This run uses the ASAP7 PDK with modified .lib files. The gates' delay, capacitance and power values were changed, so the results differ from those of the original ASAP7. The other PDK files (.lef, .gds, wire RC) are unchanged.

File: src/rtl/pcpu_pkg.sv
// Shared pipeline-control definitions: register-address width, the
// "operand comes from the register file" selector value, and the
// multi-cycle-unit occupancy states.
package pcpu_pkg;

    localparam int REG_ADDR_W = 5;
    localparam int FWD_SEL_RF = 0;

    typedef enum logic {
        IDLE = 1'b0,
        BUSY = 1'b1
    } mdu_state_t;

endpackage

File: src/rtl/inflight_slot.sv
// One entry of the in-flight writer table. Captures the instruction
// description presented on its inputs every cycle and reports whether
// the held writer supplies either ID source operand.
module inflight_slot #(
    parameter int REG_ADDR_W = 5
) (
    input  logic                  clk,
    input  logic                  rst_n,
    input  logic                  in_valid,
    input  logic                  in_wreg,
    input  logic [REG_ADDR_W-1:0] in_dst,
    input  logic                  in_is_load,
    input  logic [REG_ADDR_W-1:0] rs,
    input  logic [REG_ADDR_W-1:0] rt,
    input  logic                  use_rs,
    input  logic                  use_rt,
    output logic                  valid,
    output logic                  wreg,
    output logic [REG_ADDR_W-1:0] dst,
    output logic                  is_load,
    output logic                  match_rs,
    output logic                  match_rt
);

    // A slot is a real producer only if it holds a valid, register-writing
    // instruction whose destination is not the hard-wired zero register.
    logic producer;

    // Slot contents advance every cycle; reset empties the slot at once.
    always_ff @(posedge clk or negedge rst_n) begin
        if (!rst_n) begin
            valid   <= 1'b0;
            wreg    <= 1'b0;
            dst     <= '0;
            is_load <= 1'b0;
        end else begin
            valid   <= in_valid;
            wreg    <= in_wreg;
            dst     <= in_dst;
            is_load <= in_is_load;
        end
    end

    // Operand match against the instruction currently in ID.
    always_comb begin
        producer = valid & wreg & (dst != '0);
        match_rs = producer & use_rs & (dst == rs);
        match_rt = producer & use_rt & (dst == rt);
    end

endmodule

File: src/rtl/hazard_unit.sv
// Pipeline hazard unit: operand forwarding selects, load-use and
// multi-cycle-unit stalls, and branch flush for the ID stage.
//
// Handshake: the ID instruction is taken (accepted) on a rising edge
// when id_valid=1 and stall=0 on that cycle; while stall=1 the same
// instruction must be held in ID. flush is only raised for an accepted
// taken branch, so a stalled branch is re-evaluated the next cycle.
module hazard_unit #(
    parameter int REG_ADDR_W = pcpu_pkg::REG_ADDR_W,
    parameter int FWD_DEPTH  = 2,
    parameter int MDU_LAT    = 4,
    localparam int FWD_W     = $clog2(FWD_DEPTH + 1)
) (
    input  logic                  clk,
    input  logic                  rst_n,
    input  logic                  id_valid,
    input  logic [REG_ADDR_W-1:0] id_rs,
    input  logic [REG_ADDR_W-1:0] id_rt,
    input  logic                  id_use_rs,
    input  logic                  id_use_rt,
    input  logic                  id_wreg,
    input  logic [REG_ADDR_W-1:0] id_dst,
    input  logic                  id_is_load,
    input  logic                  id_is_mdu,
    input  logic                  id_branch_taken,
    output logic [FWD_W-1:0]      fwda,
    output logic [FWD_W-1:0]      fwdb,
    output logic                  stall,
    output logic                  flush,
    output logic                  mdu_busy
);

    import pcpu_pkg::*;

    localparam int CNT_W = $clog2(MDU_LAT);

    // In-flight table, index 0 is the youngest slot (stage 1).
    logic [FWD_DEPTH-1:0]  s_valid;
    logic [FWD_DEPTH-1:0]  s_wreg;
    logic [REG_ADDR_W-1:0] s_dst [FWD_DEPTH];
    logic [FWD_DEPTH-1:0]  s_is_load;
    logic [FWD_DEPTH-1:0]  match_rs;
    logic [FWD_DEPTH-1:0]  match_rt;

    // Multi-cycle unit tracking; mdu_state is the observable FSM state.
    mdu_state_t       mdu_state;
    mdu_state_t       mdu_state_d;
    logic [CNT_W-1:0] mdu_cnt;
    logic [CNT_W-1:0] mdu_cnt_d;

    logic load_use;
    logic mdu_stall;
    logic accepted;

    // The oldest slot's contents fall off the end of the table.
    logic unused_tail;
    assign unused_tail = ^{s_valid[FWD_DEPTH-1], s_wreg[FWD_DEPTH-1],
                           s_dst[FWD_DEPTH-1], s_is_load[FWD_DEPTH-1]};

    for (genvar k = 0; k < FWD_DEPTH; k++) begin : g_slot
        logic                  in_valid;
        logic                  in_wreg;
        logic [REG_ADDR_W-1:0] in_dst;
        logic                  in_is_load;

        if (k == 0) begin : g_head
            // A stalled or empty ID stage enters the table as a bubble.
            assign in_valid   = accepted;
            assign in_wreg    = id_wreg;
            assign in_dst     = id_dst;
            assign in_is_load = id_is_load;
        end else begin : g_body
            assign in_valid   = s_valid[k-1];
            assign in_wreg    = s_wreg[k-1];
            assign in_dst     = s_dst[k-1];
            assign in_is_load = s_is_load[k-1];
        end

        inflight_slot #(
            .REG_ADDR_W (REG_ADDR_W)
        ) u_slot (
            .clk        (clk),
            .rst_n      (rst_n),
            .in_valid   (in_valid),
            .in_wreg    (in_wreg),
            .in_dst     (in_dst),
            .in_is_load (in_is_load),
            .rs         (id_rs),
            .rt         (id_rt),
            .use_rs     (id_use_rs),
            .use_rt     (id_use_rt),
            .valid      (s_valid[k]),
            .wreg       (s_wreg[k]),
            .dst        (s_dst[k]),
            .is_load    (s_is_load[k]),
            .match_rs   (match_rs[k]),
            .match_rt   (match_rt[k])
        );
    end

    // Forwarding select: the youngest matching producer wins.
    always_comb begin
        fwda = FWD_W'(FWD_SEL_RF);
        fwdb = FWD_W'(FWD_SEL_RF);
        for (int k = FWD_DEPTH - 1; k >= 0; k--) begin
            if (match_rs[k]) fwda = FWD_W'(k + 1);
            if (match_rt[k]) fwdb = FWD_W'(k + 1);
        end
    end

    // Stall, accept and flush decisions for the ID instruction.
    always_comb begin
        load_use  = (match_rs[0] | match_rt[0]) & s_is_load[0];
        // On the final busy cycle the unit frees up, so a waiting MDU op
        // may issue back-to-back instead of stalling.
        mdu_stall = (mdu_state == BUSY) & id_is_mdu & (mdu_cnt != '0);
        stall     = id_valid & (load_use | mdu_stall);
        accepted  = id_valid & ~stall;
        flush     = id_valid & id_branch_taken & ~stall;
        mdu_busy  = (mdu_state == BUSY);
    end

    // MDU state and countdown registers.
    always_ff @(posedge clk or negedge rst_n) begin
        if (!rst_n) begin
            mdu_state <= IDLE;
            mdu_cnt   <= '0;
        end else begin
            mdu_state <= mdu_state_d;
            mdu_cnt   <= mdu_cnt_d;
        end
    end

    // MDU next state: count down MDU_LAT cycles per accepted operation.
    always_comb begin
        mdu_state_d = mdu_state;
        mdu_cnt_d   = mdu_cnt;
        case (mdu_state)
            IDLE: begin
                if (accepted && id_is_mdu) begin
                    mdu_state_d = BUSY;
                    mdu_cnt_d   = CNT_W'(MDU_LAT - 1);
                end
            end
            BUSY: begin
                if (mdu_cnt == '0) begin
                    if (accepted && id_is_mdu) begin
                        mdu_state_d = BUSY;
                        mdu_cnt_d   = CNT_W'(MDU_LAT - 1);
                    end else begin
                        mdu_state_d = IDLE;
                        mdu_cnt_d   = '0;
                    end
                end else begin
                    mdu_cnt_d = mdu_cnt - CNT_W'(1);
                end
            end
            default: begin
                mdu_state_d = IDLE;
                mdu_cnt_d   = '0;
            end
        endcase
    end

endmodule

File: config.mk
export PLATFORM = asap7
export DESIGN_NAME = hazard_unit
export DESIGN_NICKNAME = d
export VERILOG_FILES = /design/src/rtl/pcpu_pkg.sv /design/src/rtl/inflight_slot.sv /design/src/rtl/hazard_unit.sv
export SDC_FILE = /design/constraint.sdc
export NUM_CORES = 1
export LEC_CHECK = 0
export BC_NLDM_LIB_FILES = /design/modified/asap7sc7p5t_AO_RVT_FF_nldm_211120.lib /design/modified/asap7sc7p5t_INVBUF_RVT_FF_nldm_220122.lib /design/modified/asap7sc7p5t_OA_RVT_FF_nldm_211120.lib /design/modified/asap7sc7p5t_SIMPLE_RVT_FF_nldm_211120.lib /design/modified/asap7sc7p5t_SEQ_RVT_FF_nldm_220123.lib
export BUFFER_PORTS_ARGS = -buffer_cell BUFx2_ASAP7_75t_R
export CAP_MARGIN = 10
export CORE_MARGIN = 1
export CORE_UTILIZATION = 30
export CORNER = BC
export CTS_BUF_LIST = BUFx2_ASAP7_75t_R
export DETAILED_ROUTE_END_ITERATION = 10
export PLACE_DENSITY = 0.54
export SYNTH_ARGS = -nofsm -noshare
export SYNTH_HDL_FRONTEND = slang
export SYNTH_SLANG_ARGS = --single-unit
File: constraint.sdc
# times in ps, capacitances in fF
create_clock -name clk -period 250 [get_ports clk]
set_input_delay 25 -clock clk [delete_from_list [all_inputs] [get_ports clk]]
set_output_delay 25 -clock clk [all_outputs]
set_load 2 [all_outputs]
File: asap7_excerpts/config.mk
# From asap7/config.mk (excerpt)
# A value set with ?= is a default, which the design's own settings replace.
export DONT_USE_CELLS          = *x1p*_ASAP7* *xp*_ASAP7*
export DONT_USE_CELLS          += SDF* ICG*
export PLACE_DENSITY ?= 0.60
export MIN_ROUTING_LAYER       ?= M2
export MIN_CLK_ROUTING_LAYER   ?= M4
export MAX_ROUTING_LAYER       ?= M7
File: asap7_excerpts/tech.lef
# From asap7/lef/asap7_tech_1x_201209.lef (excerpt)
LAYER M2
  TYPE ROUTING ;
  DIRECTION HORIZONTAL ;
  WIDTH 0.018 ;
  PITCH 0.045 0.036 ;
END M2
LAYER M3
  TYPE ROUTING ;
  DIRECTION VERTICAL ;
  PITCH 0.036 ;
  WIDTH 0.018 ;
END M3
LAYER M4
  TYPE ROUTING ;
  DIRECTION HORIZONTAL ;
  PITCH 0.048 ;
  WIDTH 0.024 ;
END M4
LAYER M5
  TYPE ROUTING ;
  DIRECTION VERTICAL ;
  PITCH 0.048 ;
  WIDTH 0.024 ;
END M5
LAYER M6
  TYPE ROUTING ;
  DIRECTION HORIZONTAL ;
  PITCH 0.064 ;
  WIDTH 0.032 ;
END M6
LAYER M7
  TYPE ROUTING ;
  DIRECTION VERTICAL ;
  PITCH 0.064 ;
  WIDTH 0.032 ;
  TYPE ROUTING ;
  DIRECTION VERTICAL ;
END M7
# From asap7/lef/asap7sc7p5t_28_R_1x_220121a.lef (excerpt)
SITE asap7sc7p5t
  CLASS CORE ;
  SIZE 0.054 BY 0.270 ;
END asap7sc7p5t
File: asap7_excerpts/setRC.tcl
# From asap7/setRC.tcl (excerpt)
# Resistance in kohm and capacitance in fF, per um of wire. Final timing uses extracted values instead.
set_layer_rc -layer M2 -resistance 4.62311E-02 -capacitance 1.84542E-01
set_layer_rc -layer M3 -resistance 3.63251E-02 -capacitance 1.53955E-01
set_layer_rc -layer M4 -resistance 2.03083E-02 -capacitance 1.89434E-01
set_layer_rc -layer M5 -resistance 1.93005E-02 -capacitance 1.71593E-01
set_layer_rc -layer M6 -resistance 1.18619E-02 -capacitance 1.76146E-01
set_layer_rc -layer M7 -resistance 1.25311E-02 -capacitance 1.47030E-01
set_wire_rc -signal -resistance 3.23151E-02 -capacitance 1.73323E-01
set_wire_rc -clock -resistance 5.13971E-02 -capacitance 1.44549E-01
File: asap7_excerpts/modified/cells.lib
/* Modified .lib (not the original ASAP7 values) */
/* Excerpt of the modified library that the flow read. Cells: for some kinds of gate, the type with
   the most total area after synthesis (run 1). It also covers part of the worst setup path after
   synthesis (run 1). Some of that path's arcs have their delay table, with only the index points
   near the path's slews and loads. Where several tables fit an arc's edges, the slowest sets its
   delay; tables that set no delay on this path are left out. Further tables are examples, with
   their first few index points only. All files have the units and conditions of the first. Other
   cells, attributes and tables are omitted. */
/* /design/modified/asap7sc7p5t_AO_RVT_FF_nldm_211120.lib (modified) */
library (asap7sc7p5t_AO_RVT_FF_nldm_211120) {
  delay_model : table_lookup;
  capacitive_load_unit (1,ff);
  leakage_power_unit : "1pW";
  time_unit : "1ps";
  voltage_unit : "1V";
  nom_voltage : 0.77;
  lu_table_template (delay_template_7x7_x1) {
    variable_1 : input_net_transition;
    variable_2 : total_output_net_capacitance;
  }
  cell (AOI211x1_ASAP7_75t_R) {
    area : 0.17496;
    leakage_power () {
      value : 70.6526;
    }
    pin (Y) {
      direction : output;
      function : "(!A1 * !B * !C) + (!A2 * !B * !C)";
      max_capacitance : 46.08;
      timing () {
        related_pin : "A2";
        timing_sense : negative_unate;
        timing_type : combinational;
        cell_fall (delay_template_7x7_x1) {
          index_1 ("5, 10, 20");
          index_2 ("1.44, 2.88, 5.76");
          values ( \
            "14.3305, 20.1075, 31.4532", \
            "15.7132, 21.4364, 32.895", \
            "18.6092, 24.4563, 35.7944" \
          );
        }
      }
    }
    pin (A1) {
      direction : input;
      capacitance : 0.869981;
    }
    pin (A2) {
      direction : input;
      capacitance : 0.94715;
    }
    pin (B) {
      direction : input;
      capacitance : 0.926319;
    }
    pin (C) {
      direction : input;
      capacitance : 1.0067;
    }
  }
}
/* /design/modified/asap7sc7p5t_INVBUF_RVT_FF_nldm_220122.lib (modified) */
library (asap7sc7p5t_INVBUF_RVT_FF_nldm_211120) {
  lu_table_template (delay_template_7x7_x1) {
    variable_1 : input_net_transition;
    variable_2 : total_output_net_capacitance;
  }
  power_lut_template (power_template_7x7_x1) {
    variable_1 : input_transition_time;
    variable_2 : total_output_net_capacitance;
  }
  cell (BUFx2_ASAP7_75t_R) {
    area : 0.0729;
    leakage_power () {
      value : 87.8484;
    }
    pin (Y) {
      direction : output;
      function : "A";
      max_capacitance : 92.16;
      timing () {
        related_pin : "A";
        timing_sense : positive_unate;
        timing_type : combinational;
        cell_rise (delay_template_7x7_x1) {
          index_1 ("5, 10");
          index_2 ("1.44, 2.88");
          values ( \
            "15.7846, 18.6293", \
            "17.6812, 20.5187" \
          );
        }
      }
    }
    pin (A) {
      direction : input;
      capacitance : 0.536649;
    }
  }
  cell (INVx1_ASAP7_75t_R) {
    area : 0.04374;
    leakage_power () {
      value : 42.7272;
    }
    pin (Y) {
      direction : output;
      function : "!A";
      max_capacitance : 46.08;
      timing () {
        related_pin : "A";
        timing_sense : negative_unate;
        timing_type : combinational;
        cell_rise (delay_template_7x7_x1) {
          index_1 ("5, 10, 20");
          index_2 ("0.72, 1.44, 2.88");
          values ( \
            "7.46469, 10.303, 15.861", \
            "9.58895, 12.72, 18.2529", \
            "12.5952, 16.7542, 23.3077" \
          );
        }
      }
      internal_power () {
        related_pin : "A";
        rise_power (power_template_7x7_x1) {
          index_1 ("5, 10, 20");
          index_2 ("0.72, 1.44");
          values ( \
            "0.171725, 0.176861", \
            "0.165342, 0.168433", \
            "0.167572, 0.16878" \
          );
        }
      }
    }
    pin (A) {
      direction : input;
      capacitance : 0.560647;
    }
  }
}
/* /design/modified/asap7sc7p5t_OA_RVT_FF_nldm_211120.lib (modified) */
library (asap7sc7p5t_OA_RVT_FF_nldm_211120) {
  lu_table_template (delay_template_7x7_x1) {
    variable_1 : input_net_transition;
    variable_2 : total_output_net_capacitance;
  }
  cell (OA21x2_ASAP7_75t_R) {
    area : 0.10206;
    leakage_power () {
      value : 114.841;
    }
    pin (Y) {
      direction : output;
      function : "(A1 * B) + (A2 * B)";
      max_capacitance : 92.16;
    }
    pin (A1) {
      direction : input;
      capacitance : 0.426666;
    }
    pin (A2) {
      direction : input;
      capacitance : 0.447458;
    }
    pin (B) {
      direction : input;
      capacitance : 0.439061;
    }
  }
  cell (OAI21x1_ASAP7_75t_R) {
    area : 0.11664;
    pin (Y) {
      direction : output;
      function : "(!A1 * !A2) + (!B)";
      max_capacitance : 46.08;
      timing () {
        related_pin : "B";
        timing_sense : negative_unate;
        timing_type : combinational;
        when : "(!A1 * A2)";
        cell_rise (delay_template_7x7_x1) {
          index_1 ("5, 10");
          index_2 ("2.88, 5.76, 11.52");
          values ( \
            "8.02741, 12.1218, 20.2947", \
            "9.79648, 13.9288, 22.0996" \
          );
        }
      }
    }
    pin (A1) {
      direction : input;
      capacitance : 0.855055;
    }
    pin (A2) {
      direction : input;
      capacitance : 0.744455;
    }
    pin (B) {
      direction : input;
      capacitance : 0.951434;
    }
  }
}
/* /design/modified/asap7sc7p5t_SIMPLE_RVT_FF_nldm_211120.lib (modified) */
library (asap7sc7p5t_SIMPLE_RVT_FF_nldm_250407) {
  lu_table_template (delay_template_7x7) {
    variable_1 : input_net_transition;
    variable_2 : total_output_net_capacitance;
  }
  power_lut_template (power_template_7x7) {
    variable_1 : input_transition_time;
    variable_2 : total_output_net_capacitance;
  }
  cell (AND2x2_ASAP7_75t_R) {
    area : 0.08748;
    pin (Y) {
      direction : output;
      function : "(A * B)";
      max_capacitance : 92.16;
      timing () {
        related_pin : "B";
        timing_sense : positive_unate;
        timing_type : combinational;
        cell_fall (delay_template_7x7) {
          index_1 ("10, 20, 40");
          index_2 ("1.44, 2.88");
          values ( \
            "21.0215, 24.0501", \
            "25.339, 28.3469", \
            "31.8325, 35.0306" \
          );
        }
      }
    }
    pin (A) {
      direction : input;
      capacitance : 0.458077;
    }
    pin (B) {
      direction : input;
      capacitance : 0.467379;
    }
  }
  cell (AND5x2_ASAP7_75t_R) {
    area : 0.2916;
    cell_leakage_power : 118.197;
    leakage_power () {
      value : 118.197;
    }
    pin (Y) {
      direction : output;
      function : "(A * B * C * D * E)";
      max_capacitance : 368.64;
    }
    pin (A) {
      direction : input;
      capacitance : 0.88017;
    }
    pin (B) {
      direction : input;
      capacitance : 0.841266;
    }
    pin (C) {
      direction : input;
      capacitance : 0.867016;
    }
    pin (D) {
      direction : input;
      capacitance : 0.840043;
    }
    pin (E) {
      direction : input;
      capacitance : 0.83055;
    }
  }
  cell (NAND2x1_ASAP7_75t_R) {
    area : 0.08748;
    cell_leakage_power : 109.534;
    leakage_power () {
      value : 109.534;
    }
    pin (Y) {
      direction : output;
      function : "(!A) + (!B)";
      max_capacitance : 46.08;
      timing () {
        related_pin : "A";
        timing_sense : negative_unate;
        timing_type : combinational;
        cell_rise (delay_template_7x7) {
          index_1 ("5, 10");
          index_2 ("0.72, 1.44");
          values ( \
            "7.28964, 9.17177", \
            "8.83034, 10.7237" \
          );
        }
      }
    }
    pin (A) {
      direction : input;
      capacitance : 1.11135;
    }
    pin (B) {
      direction : input;
      capacitance : 1.11297;
    }
  }
  cell (TIEHIx1_ASAP7_75t_R) {
    area : 0.04374;
    cell_leakage_power : 0.709174;
    leakage_power () {
      value : 0.709174;
    }
    pin (H) {
      direction : output;
      function : "1";
    }
  }
  cell (XOR2x2_ASAP7_75t_R) {
    area : 0.16038;
    cell_leakage_power : 211.345;
    leakage_power () {
      value : 211.345;
    }
    pin (Y) {
      direction : output;
      function : "(A * !B) + (!A * B)";
      max_capacitance : 92.16;
      timing () {
        related_pin : "A";
        timing_sense : non_unate;
        timing_type : combinational;
        cell_rise (delay_template_7x7) {
          index_1 ("5, 10, 20");
          index_2 ("1.44, 2.88");
          values ( \
            "24.175, 26.8806", \
            "25.7107, 28.4206", \
            "28.3813, 31.0935" \
          );
        }
      }
      internal_power () {
        related_pin : "B";
        rise_power (power_template_7x7) {
          index_1 ("5, 10, 20");
          index_2 ("1.44, 2.88, 5.76");
          values ( \
            "1.40459, 1.41926, 1.44346", \
            "1.39129, 1.40892, 1.42808", \
            "1.38376, 1.4003, 1.42175" \
          );
        }
      }
    }
    pin (A) {
      direction : input;
      capacitance : 0.866369;
    }
    pin (B) {
      direction : input;
      capacitance : 0.941114;
    }
  }
}
/* /design/modified/asap7sc7p5t_SEQ_RVT_FF_nldm_220123.lib (modified) */
library (asap7sc7p5t_SEQ_RVT_FF_nldm_220123) {
  lu_table_template (delay_template_7x7) {
    variable_1 : input_net_transition;
    variable_2 : total_output_net_capacitance;
  }
  power_lut_template (passive_power_template_7x1) {
    variable_1 : input_transition_time;
  }
  cell (DFFASRHQNx1_ASAP7_75t_R) {
    area : 0.37908;
    leakage_power () {
      value : 337.488;
    }
    pin (QN) {
      direction : output;
      function : "IQN";
      max_capacitance : 46.08;
      timing () {
        related_pin : "CLK";
        timing_sense : non_unate;
        timing_type : rising_edge;
        cell_rise (delay_template_7x7) {
          index_1 ("5, 10");
          index_2 ("2.88, 5.76, 11.52");
          values ( \
            "51.862, 62.7014, 81.14", \
            "53.5734, 64.4105, 82.8905" \
          );
        }
      }
    }
    pin (CLK) {
      direction : input;
      capacitance : 0.412585;
      internal_power () {
        when : "(!D * !RESETN * !SETN * !QN)";
        rise_power (passive_power_template_7x1) {
          index_1 ("5, 10");
          values ( \
            "0.32112, 0.316474" \
          );
        }
      }
    }
    pin (D) {
      direction : input;
      capacitance : 0.511212;
    }
    pin (RESETN) {
      direction : input;
      capacitance : 0.658385;
    }
    pin (SETN) {
      direction : input;
      capacitance : 0.954857;
    }
    ff (IQN,IQNN) {
      clear : "!SETN";
      clocked_on : "CLK";
      next_state : "!D";
      preset : "!RESETN";
    }
  }
}
The following results are with the modified .lib, not the original.
* The excerpt's cells in the synthesized netlist (run 1)
** Cells by type
- DFFASRHQNx1 :: count 18, area of all instances 6.823 um^2
- XOR2x2 :: count 16, area of all instances 2.566 um^2
- INVx1 :: count 15, area of all instances 0.656 um^2
- AND5x2 :: count 2, area of all instances 0.583 um^2
- AND2x2 :: count 5, area of all instances 0.437 um^2
- NAND2x1 :: count 5, area of all instances 0.437 um^2
- AOI211x1 :: count 2, area of all instances 0.350 um^2
- OA21x2 :: count 2, area of all instances 0.204 um^2
- BUFx2 :: count 2, area of all instances 0.146 um^2
- OAI21x1 :: count 1, area of all instances 0.117 um^2
- TIEHIx1 :: count 1, area of all instances 0.044 um^2
- other types (11) :: count 16, area of all instances 1.895 um^2
- all cells :: count 85, area of all instances 14.259 um^2

* Worst setup path after synthesis (run 1), arc by arc
No wires, ideal clock.
** Start of the path
- Path type :: reg2out
- Launch clock arrival :: 0.0 ps
** Arc by arc
- DFFASRHQNx1 :: pins CLK to QN, edge in and out rise to rise, input slew 0.0 ps, fanout 5, output load 3.72 fF, arc delay 53.3 ps
- AND4x1 :: pins A to Y, edge in and out rise to rise, input slew 36.1 ps, fanout 1, output load 0.93 fF, arc delay 36.0 ps
- AOI211x1 :: pins A2 to Y, edge in and out rise to fall, input slew 16.4 ps, fanout 3, output load 2.62 fF, arc delay 22.3 ps
- AND2x2 :: pins B to Y, edge in and out fall to fall, input slew 34.6 ps, fanout 1, output load 0.95 fF, arc delay 29.0 ps
- OAI21x1 :: pins B to Y, edge in and out fall to rise, input slew 9.4 ps, fanout 6, output load 4.12 fF, arc delay 11.4 ps
- AND3x2 :: pins B to Y, edge in and out rise to rise, input slew 31.8 ps, fanout 1, output load 2.00 fF, arc delay 35.9 ps
** At the end point
- Data arrival time :: 187.9 ps
- Required time :: 225.0 ps
- Path slack :: 37.1 ps

The following results are with the modified .lib, not the original.
==> reports/results.txt, run 1 <==
Avg WL per Cell: 1.33 um
PwrDens: 12800 mW/mm^2
Max VDD drop: 1.94 mV
clock root buffer: BUFx2
share of cells above drive strength 1: 55.8%
reg-to-reg slack, setup: 39 ps
post-synth cell types: 22
CTS sink cnt: 18
htree depth: 1
Die Wd: 8.89 um
Tmin final: 271 ps
Routability Congestion: 0.502
Synth-to-Final Area Change: 45.5%
status: complete, but fails checks
diode count: 0
Max Transition Viols Final: 0
dpl hpwl: 234 um
synthesis-stage register bit count: 18
vias: 980
Seq/Total Area, Yosys: 47.9%
Skew-Pair Late Insertion Delay: 39 ps
DRT antenna net count: 0
placed insts: 181
Worst Skew: 2.64 ps
CP startpoint: g_slot[0].u_slot.dst[3]
DR WL M4: 20 um
first-pass GRT wire length: 444 um
DRC: 0
row cnt: 25
highest metal layer with signal wires: M5
WL M2: 103 um
f_max: 3690 MHz
worst reg2reg startpoint: g_slot[0].u_slot.dst[3]
M3 wire len: 130 um
cell count after synthesis: 85
post-route cell area: 20.7 um^2
Worst Hold Class: primary input to asynchronous set/reset pin
Num CTS Buffers: 3
CTS tree: built
Cell Area, Placed: 18.6 um^2
Final nets: 181
grt ovf: 0
Starting Density: 30.8%
WL final: 273 um
Yosys warnings: 1
Setup CP Type: register to output port
Setup Viol. Count Final: 5
fin cells: 206
period utilisation layout: 108%
max-capacitance violation count: 0
I/O Buffers: 30
Initial DRT Pass Iterations: 3
Util after Layout: 44.8%
Placeable Area: 46.3 um^2
Cell Area, Synth: 14.3 um^2
failing checks: setup timing
post-synthesis area per instance: 0.168 um^2
Worst EP required: 225 ps
die extent in y: 8.89 um
routed vias/inst: 4.76
RSZ-0062 raised after global routing: true
Clock transition at path regs: 25 ps
vias in the first global route: 1050
Pleak: 13.5 nW
crit end category: output port
setup slack after layout: -20.7 ps
pin count of the biggest net entering global routing: 19
crit-path max FO: 5
critical path arrival: 246 ps
most frequent cells in the layout: BUFx2 (43), DFFASRHQNx1 (18), TIEHIx1 (18)
gr usage total: 4.52%
IO Pins: 31
Slew HR: 81.5%
CP Launch Type: register
Iter 0 DRT Violations: 18
Hold Vio Cnt, Final: 0
die area: 79.1 um^2
most common cell after layout, fill and taps aside: BUFx2
worst-margin pin slew: 59.2 ps
Fin Hold WS: 1.40 ps
Reg-to-Reg End: mdu_cnt[1]
Reg2Reg Depth: 7
clk buf depth: 2
[registers in the layout, summed over array words and instances, names as in the netlist]
register and cells:
g_slot.u_slot.dst 10, g_slot.u_slot.is_load 1, g_slot.u_slot.valid 2, g_slot.u_slot.wreg 2, mdu_busy 1, mdu_cnt 2
[critical path: stages (launching register included)]
cell         delay [ps]
DFFASRHQNx1          56
BUFx3                23
XOR2x2               24
AND4x1               27
AND2x4               21
OAI21x1              14
AND3x2               23
BUFx3                17
[cells in the mapped netlist]
master	instances	area, um^2
OA222x2	1	0.175
AOI21x1	1	0.117
INVx1	15	0.656
AND5x1	1	0.117
DFFASRHQNx1	18	6.82
AND2x2	5	0.437
OA211x2	1	0.117
AOI211x1	2	0.350
AND3x2	1	0.102
AND4x1	5	0.510
AO32x1	1	0.117
AOI22x1	1	0.146
NAND2x1	5	0.437
AND5x2	2	0.583
OAI21x1	1	0.117
AND3x1	1	0.0875
AO31x2	1	0.233
BUFx2	2	0.146
AO21x1	2	0.175
TIEHIx1	1	0.0437
XOR2x2	16	2.57
OA21x2	2	0.204
[layout make-up]
cell class / count / area, um^2
multi-input cells: 49 / 6.71
tie cells: 18 / 0.787
repair buffers: 52 / 4.02
inverters: 15 / 0.671
flip-flops and latches: 18 / 6.82
clock inverters: 1 / 0.0583
clock buffers: 3 / 0.219
well taps: 50 / 1.46
fillers: 266 / 25.5
[how the worst max path moves through the flow]
| stage | to | depth (start not counted) | slack [ps] |
|---|---|---|---|
| 2_1_floorplan | flush | 5 | 37 |
| 3_3_place_gp | flush | 6 | 18 |
| 3_5_place_dp | flush | 6 | 16 |
| 4_1_cts | flush | 7 | -25 |
| 5_1_grt | flush | 7 | -28 |
| 6_report | flush | 7 | -21 |
[routing by layer]
metal	GRT usage, %	vias up
M1	-	404
M2	9.56	511
M3	8.94	48
M4	1.00	17
M5	2.60	0
M6	0	0
M7	0	-
[where the power goes]
part           leakage (nW)  switching (mW)  total [mW]  internal (mW)
registers              3.78          0.0107       0.118          0.107
clock network         0.174          0.0302      0.0493         0.0192
logic                  9.51          0.0418      0.0992         0.0574
total                  13.5          0.0826       0.266          0.184
[what timing repair did]
| action | in CTS | in global routing |
|---|---|---|
| setup buffers | 4 | 1 |
| hold endpoints to repair | 26 | 0 |
| pin swaps | 14 | 3 |
| endpoints found under the setup margin | 6 | 6 |
| hold buffers | 16 | 0 |
| resized for setup | 5 | 4 |
[kinds of logic after synthesis]
family / count (synthesis) / synth area share [%]
buf+inv: 17 / 5.62
compound gates: 13 / 12.3
flops: 18 / 47.9
other cells: 1 / 0.307
xor+xnor: 16 / 18.0
simple gates: 20 / 16.0
[metrics by stage]
stage               setup WS (ps)  power [mW]  setup TNS, ps
floorplan                    37.1       0.184              0
global placement             17.7       0.209              0
detailed placement           15.9       0.211              0
CTS                         -24.7       0.268          -72.6
global route                -27.9       0.276          -95.1
finish                      -20.7       0.266          -58.2
(Power assumes the default switching activity.)
==> run 2: changes to the inputs <==
Settings changed: REMOVE_ABC_BUFFERS set to 1.
The following results are with the modified .lib, not the original.
==> run 2 against run 1 <==
  * The flow still finishes with violations (setup timing)
  * Clock power shrank 3%
  * Largest cell class unchanged
  * Clock-buffer cell count is the same
  * Sequential power is essentially flat
  * Global-route usage grew 0.14 points
  * Total power shrank 0.65%
  * Register-to-register slack gained 4 ps
  * Final cell count is the same
  * Combinational power shrank 0.5%
  * Critical path depth shrank 1
  * Core utilization shrank 0.13 points
  * Maximum frequency is essentially flat
==> reports/results.txt, run 2 (synthesis gave the netlist of run 1 again) <==
Reg2Reg Depth: 6
Die Wd: 8.89 um
clk buf depth: 2
WL final: 267 um
PwrDens: 12800 mW/mm^2
share of cells above drive strength 1: 55.8%
status: complete, but fails checks
Tmin final: 271 ps
crit end category: output port
Max Transition Viols Final: 0
post-route cell area: 20.7 um^2
Fin Hold WS: 2.10 ps
f_max: 3700 MHz
Setup Viol. Count Final: 5
DRC: 0
row cnt: 25
Num CTS Buffers: 3
most common cell after layout, fill and taps aside: BUFx2
Pleak: 13.4 nW
I/O Buffers: 30
CP Launch Type: register
die area: 79.1 um^2
Hold Vio Cnt, Final: 0
multi-input logic area: 6.71 um^2
Initial DRT Pass Iterations: 2
clock root buffer: BUFx2
Reg-to-Reg End: mdu_cnt[0]
Storage cell area: 6.82 um^2
CTS tree: built
DRT antenna net count: 0
first-pass GRT wire length: 463 um
slowest stage delay, CP: 56 ps
die extent in y: 8.89 um
Worst EP required: 225 ps
Setup CP Type: register to output port
Avg WL per Cell: 1.30 um
Worst Hold Class: primary input to asynchronous set/reset pin
vias: 1001
Synth-to-Final Area Change: 45.1%
Placeable Area: 46.3 um^2
WL M2: 103 um
largest reg by FF count: g_slot.u_slot.dst
worst reg2reg startpoint: g_slot[0].u_slot.dst[3]
gr usage total: 4.66%
setup slack after layout: -20.6 ps
Max VDD drop: 2.09 mV
Worst Skew: 3.06 ps
Final nets: 181
failing checks: setup timing
worst-margin pin slew: 56.3 ps
CTS sink cnt: 18
Tot Pwr: 0.265 mW
CP Buf/Inv Count: 1
max reg flops: 10
crit-path max FO: 5
Cell Area, Placed: 18.7 um^2
dpl hpwl: 231 um
period utilisation layout: 108%
max-capacitance violation count: 0
Slew HR: 82.4%
vias in the first global route: 1066
routed vias/inst: 4.86
RSZ-0062 raised after global routing: true
DR WL M4: 19 um
critical-path cell list: XOR2x2 -> AND5x1 -> OA211x2 -> OAI21x1 -> AND3x2 -> BUFx3
Fill cells: 257
htree depth: 1
critical path arrival: 246 ps
delay-heaviest family, CP: flip-flops
Iter 0 DRT Violations: 18
Clock transition at path regs: 25 ps
Starting Density: 30.8%
most frequent cells in the layout: BUFx2 (43), DFFASRHQNx1 (18), TIEHIx1 (18)
M3 wire len: 122 um
diode count: 0
Routability Congestion: 0.512
reg-to-reg slack, setup: 43 ps
pin count of the biggest net entering global routing: 19
IO Pins: 31
Skew-Pair Late Insertion Delay: 39 ps
grt ovf: 0
slowest CP cell: DFFASRHQNx1
run 2: report_power, final:
part / internal [mW] / switching [mW]
clock: 0.0191 / 0.0288
sequential: 0.107 / 0.0109
combinational: 0.0571 / 0.0416
run 2: final cells by class:
cell class / instances / share of cell area (%)
tie cells: 18 / 3.81
clock buffers: 3 / 1.06
inverters: 15 / 3.24
flip-flops and latches: 18 / 33.0
multi-input cells: 49 / 32.4
repair buffers: 52 / 19.2
well taps: 50 / 7.05
clock inverters: 1 / 0.282
run 2: per-stage QoR:
step | instances | setup TNS (ps) | utilization [%] | setup WS, ps
final | 206 | -63.5 | 44.7 | -20.6
after global routing | 206 | -108 | 44.7 | -29.3
after CTS | 205 | -86.3 | 44.2 | -25.3
after detailed placement | 182 | 0 | 40.3 | 15.8
after global placement | 182 | 0 | 40.3 | 18.3
after floorplan | 100 | 0 | - | 37.1
run 2: worst reg2reg max path: cells and delay by family, from the launching register on:
| kind | cells | stage delay [ps] |
|---|---|---|
| compound gates | 3 | 68 |
| buf+inv | 1 | 22 |
| flops | 1 | 56 |
| simple gates | 1 | 22 |
| xor+xnor | 1 | 25 |
run 2: worst max path at each step:
stage,start,endpoint,depth (start not counted)
5_1_grt,g_slot[0].u_slot.dst[3],flush,7
2_1_floorplan,g_slot[0].u_slot.dst[0],flush,5
3_3_place_gp,g_slot[0].u_slot.dst[2],flush,6
3_5_place_dp,g_slot[0].u_slot.dst[2],flush,6
6_report,g_slot[0].u_slot.dst[3],flush,6
4_1_cts,g_slot[0].u_slot.dst[3],flush,7
run 2: repair_timing:
action                     CTS  global route
hold endpoints to repair    26             0
setup endpoints to repair    5             6
setup buffers                3             1
resized for setup            6             3
hold buffers                16             0
pin swaps                    6             7
run 2: metal layers:
layer / share of wire (%) / track usage [%]
M6: 0 / 0
M3: 46 / 8.90
M7: 0 / 0
M5: 8.2 / 2.71
M2: 39 / 10.2
M4: 7.1 / 1.11
==> run 3: changes to the inputs <==
Settings changed: BUFFER_PORTS_ARGS -buffer_cell BUFx2_ASAP7_75t_R to -buffer_cell BUFx3_ASAP7_75t_R, CELL_PAD_IN_SITES_DETAIL_PLACEMENT set to 0, CELL_PAD_IN_SITES_GLOBAL_PLACEMENT set to 1, PLACE_DENSITY 0.54 to 0.63, TNS_END_PERCENT set to 10.
The following results are with the modified .lib, not the original.
==> run 3 against run 2 <==
  * The flow still finishes with violations (setup timing)
  * Total power is 0.13% higher
  * Hold slack better by 10 ps
  * Combinational power is 4% higher
  * Global-route usage shrank 0.16 points
  * Critical endpoint unchanged
  * Highest routed layer unchanged
==> reports/results.txt, run 3 (synthesis gave the netlist of run 1 again) <==
status: complete, but fails checks
failing checks: setup timing
CP Launch Type: register
Util after Layout: 45.2%
critical-path cell list: XOR2x2 -> AND5x1 -> OA211x2 -> OAI21x1 -> AND3x2 -> BUFx3
DRT antenna net count: 0
Fin Hold WS: 12.5 ps
Pleak: 13.7 nW
CP Buf/Inv Count: 1
Skew-Pair Late Insertion Delay: 38 ps
setup slack after layout: -20.3 ps
Routability Congestion: 0.523
IO Pins: 31
Slew HR: 81.7%
Iter 0 DRT Violations: 24
Avg WL per Cell: 1.26 um
clk buf depth: 2
M3 wire len: 117 um
placed insts: 181
I/O Buffers: 30
RSZ-0062 raised after global routing: true
row cnt: 25
crit end category: output port
most common cell after layout, fill and taps aside: BUFx3
grt ovf: 0
die extent in y: 8.89 um
vias in the first global route: 1073
Fill cells: 245
Num CTS Buffers: 3
routed vias/inst: 4.93
period utilisation layout: 108%
clock root buffer: BUFx2
WL M2: 109 um
CP startpoint: g_slot[0].u_slot.dst[1]
CTS sink cnt: 18
htree depth: 1
max reg flops: 10
Placeable Area: 46.3 um^2
worst reg2reg startpoint: g_slot[0].u_slot.dst[1]
Tmin final: 270 ps
gr usage total: 4.50%
DR WL M4: 19 um
vias: 1016
hold path startpoint: id_is_load
slowest stage delay, CP: 60 ps
Setup CP Type: register to output port
reg-to-reg slack, setup: 44 ps
Worst EP required: 225 ps
diode count: 0
Synth-to-Final Area Change: 46.7%
die area: 79.1 um^2
DRC: 0
dpl hpwl: 223 um
critical path arrival: 245 ps
most frequent cells in the layout: BUFx3 (36), BUFx2 (20), DFFASRHQNx1 (18), TIEHIx1 (18), XOR2x2 (16)
Worst Hold Class: primary input to register
Cell Area, Placed: 19.0 um^2
post-route cell area: 20.9 um^2
Die Wd: 8.89 um
PwrDens: 12700 mW/mm^2
Setup Viol. Count Final: 4
f_max: 3700 MHz
Final nets: 182
Max VDD drop: 1.98 mV
post-CTS resize count: 0
slowest CP cell: DFFASRHQNx1
Initial DRT Pass Iterations: 2
worst-margin pin slew: 58.7 ps
share of cells above drive strength 1: 54.5%
WL final: 260 um
Starting Density: 30.8%
largest reg by FF count: g_slot.u_slot.dst
first-pass GRT wire length: 452 um
max-capacitance violation count: 0
crit-path max FO: 6
Worst Skew: 1.95 ps
fin cells: 206
delay-heaviest family, CP: flip-flops
Hold Vio Cnt, Final: 0
pin count of the biggest net entering global routing: 19
Max Transition Viols Final: 0
Clock transition at path regs: 23 ps
CTS tree: built
==> run 3: cell count changes in the layout (fill, tap and decap cells not counted), sizes merged <==
cell	delta
BUF	+1
INV	-1
==> run 3: timing repair <==
| item | 4_1_cts | 5_1_grt |
|---|---|---|
| cloned | 0 | 0 |
| hold buffers | 17 | 0 |
| pin swaps | 8 | 5 |
| endpoints found under the hold margin | 26 | 0 |
| setup buffers | 4 | 1 |
| endpoints found under the setup margin | 5 | 6 |
==> run 3: routing by layer <==
metal / share of wire [%] / vias up / track usage (%)
M7: 0 / - / 0
M6: 0 / 0 / 0
M5: 5.0 / 0 / 2.33
M4: 7.3 / 13 / 1.16
M3: 45 / 50 / 8.49
M2: 42 / 548 / 10.1
M1: - / 405 / -
==> run 3: layout make-up <==
type / instances / area [um^2] / area share, %
clock buffer: 3 / 0.219 / 1.05
inverter: 15 / 0.656 / 3.14
multi-input combinational: 49 / 6.59 / 31.5
sequential: 18 / 6.82 / 32.6
tap: 50 / 1.46 / 6.97
tie: 18 / 0.787 / 3.76
timing repair buffer: 53 / 4.39 / 21.0
==> run 3: path summary, 6_finish.rpt <==
check                      depth (start not counted)                        to
min in group asynchronous                          3   g_slot[1].u_slot.dst[0]
hold / removal                                     3  g_slot[0].u_slot.is_load
setup reg to reg                                   6                mdu_cnt[0]
hold reg to reg                                    1    g_slot[1].u_slot.valid
max in group asynchronous                          3   g_slot[0].u_slot.dst[3]
setup / recovery                                   6                     flush
==> run 3: through the flow <==
stage / setup slack, ps / TNS (ps) / power (mW)
global route: -28.1 / -95.0 / 0.276
finish: -20.3 / -51.9 / 0.265
CTS: -23.2 / -69.8 / 0.267
detailed placement: 17.5 / 0 / 0.216
global placement: 18.9 / 0 / 0.215
floorplan: 37.1 / 0 / 0.184
==> run 3: power breakdown <==
group	leakage, nW	switching (mW)	internal, mW	total (mW)
sequential	3.78	0.0108	0.107	0.118
clock	0.132	0.0267	0.0177	0.0444
combinational	9.81	0.0409	0.0617	0.103
==> run 3: worst min-delay path, cell delays in order <==
cell and delay, ps:
BUFx2 13, BUFx3 14, BUFx2 15
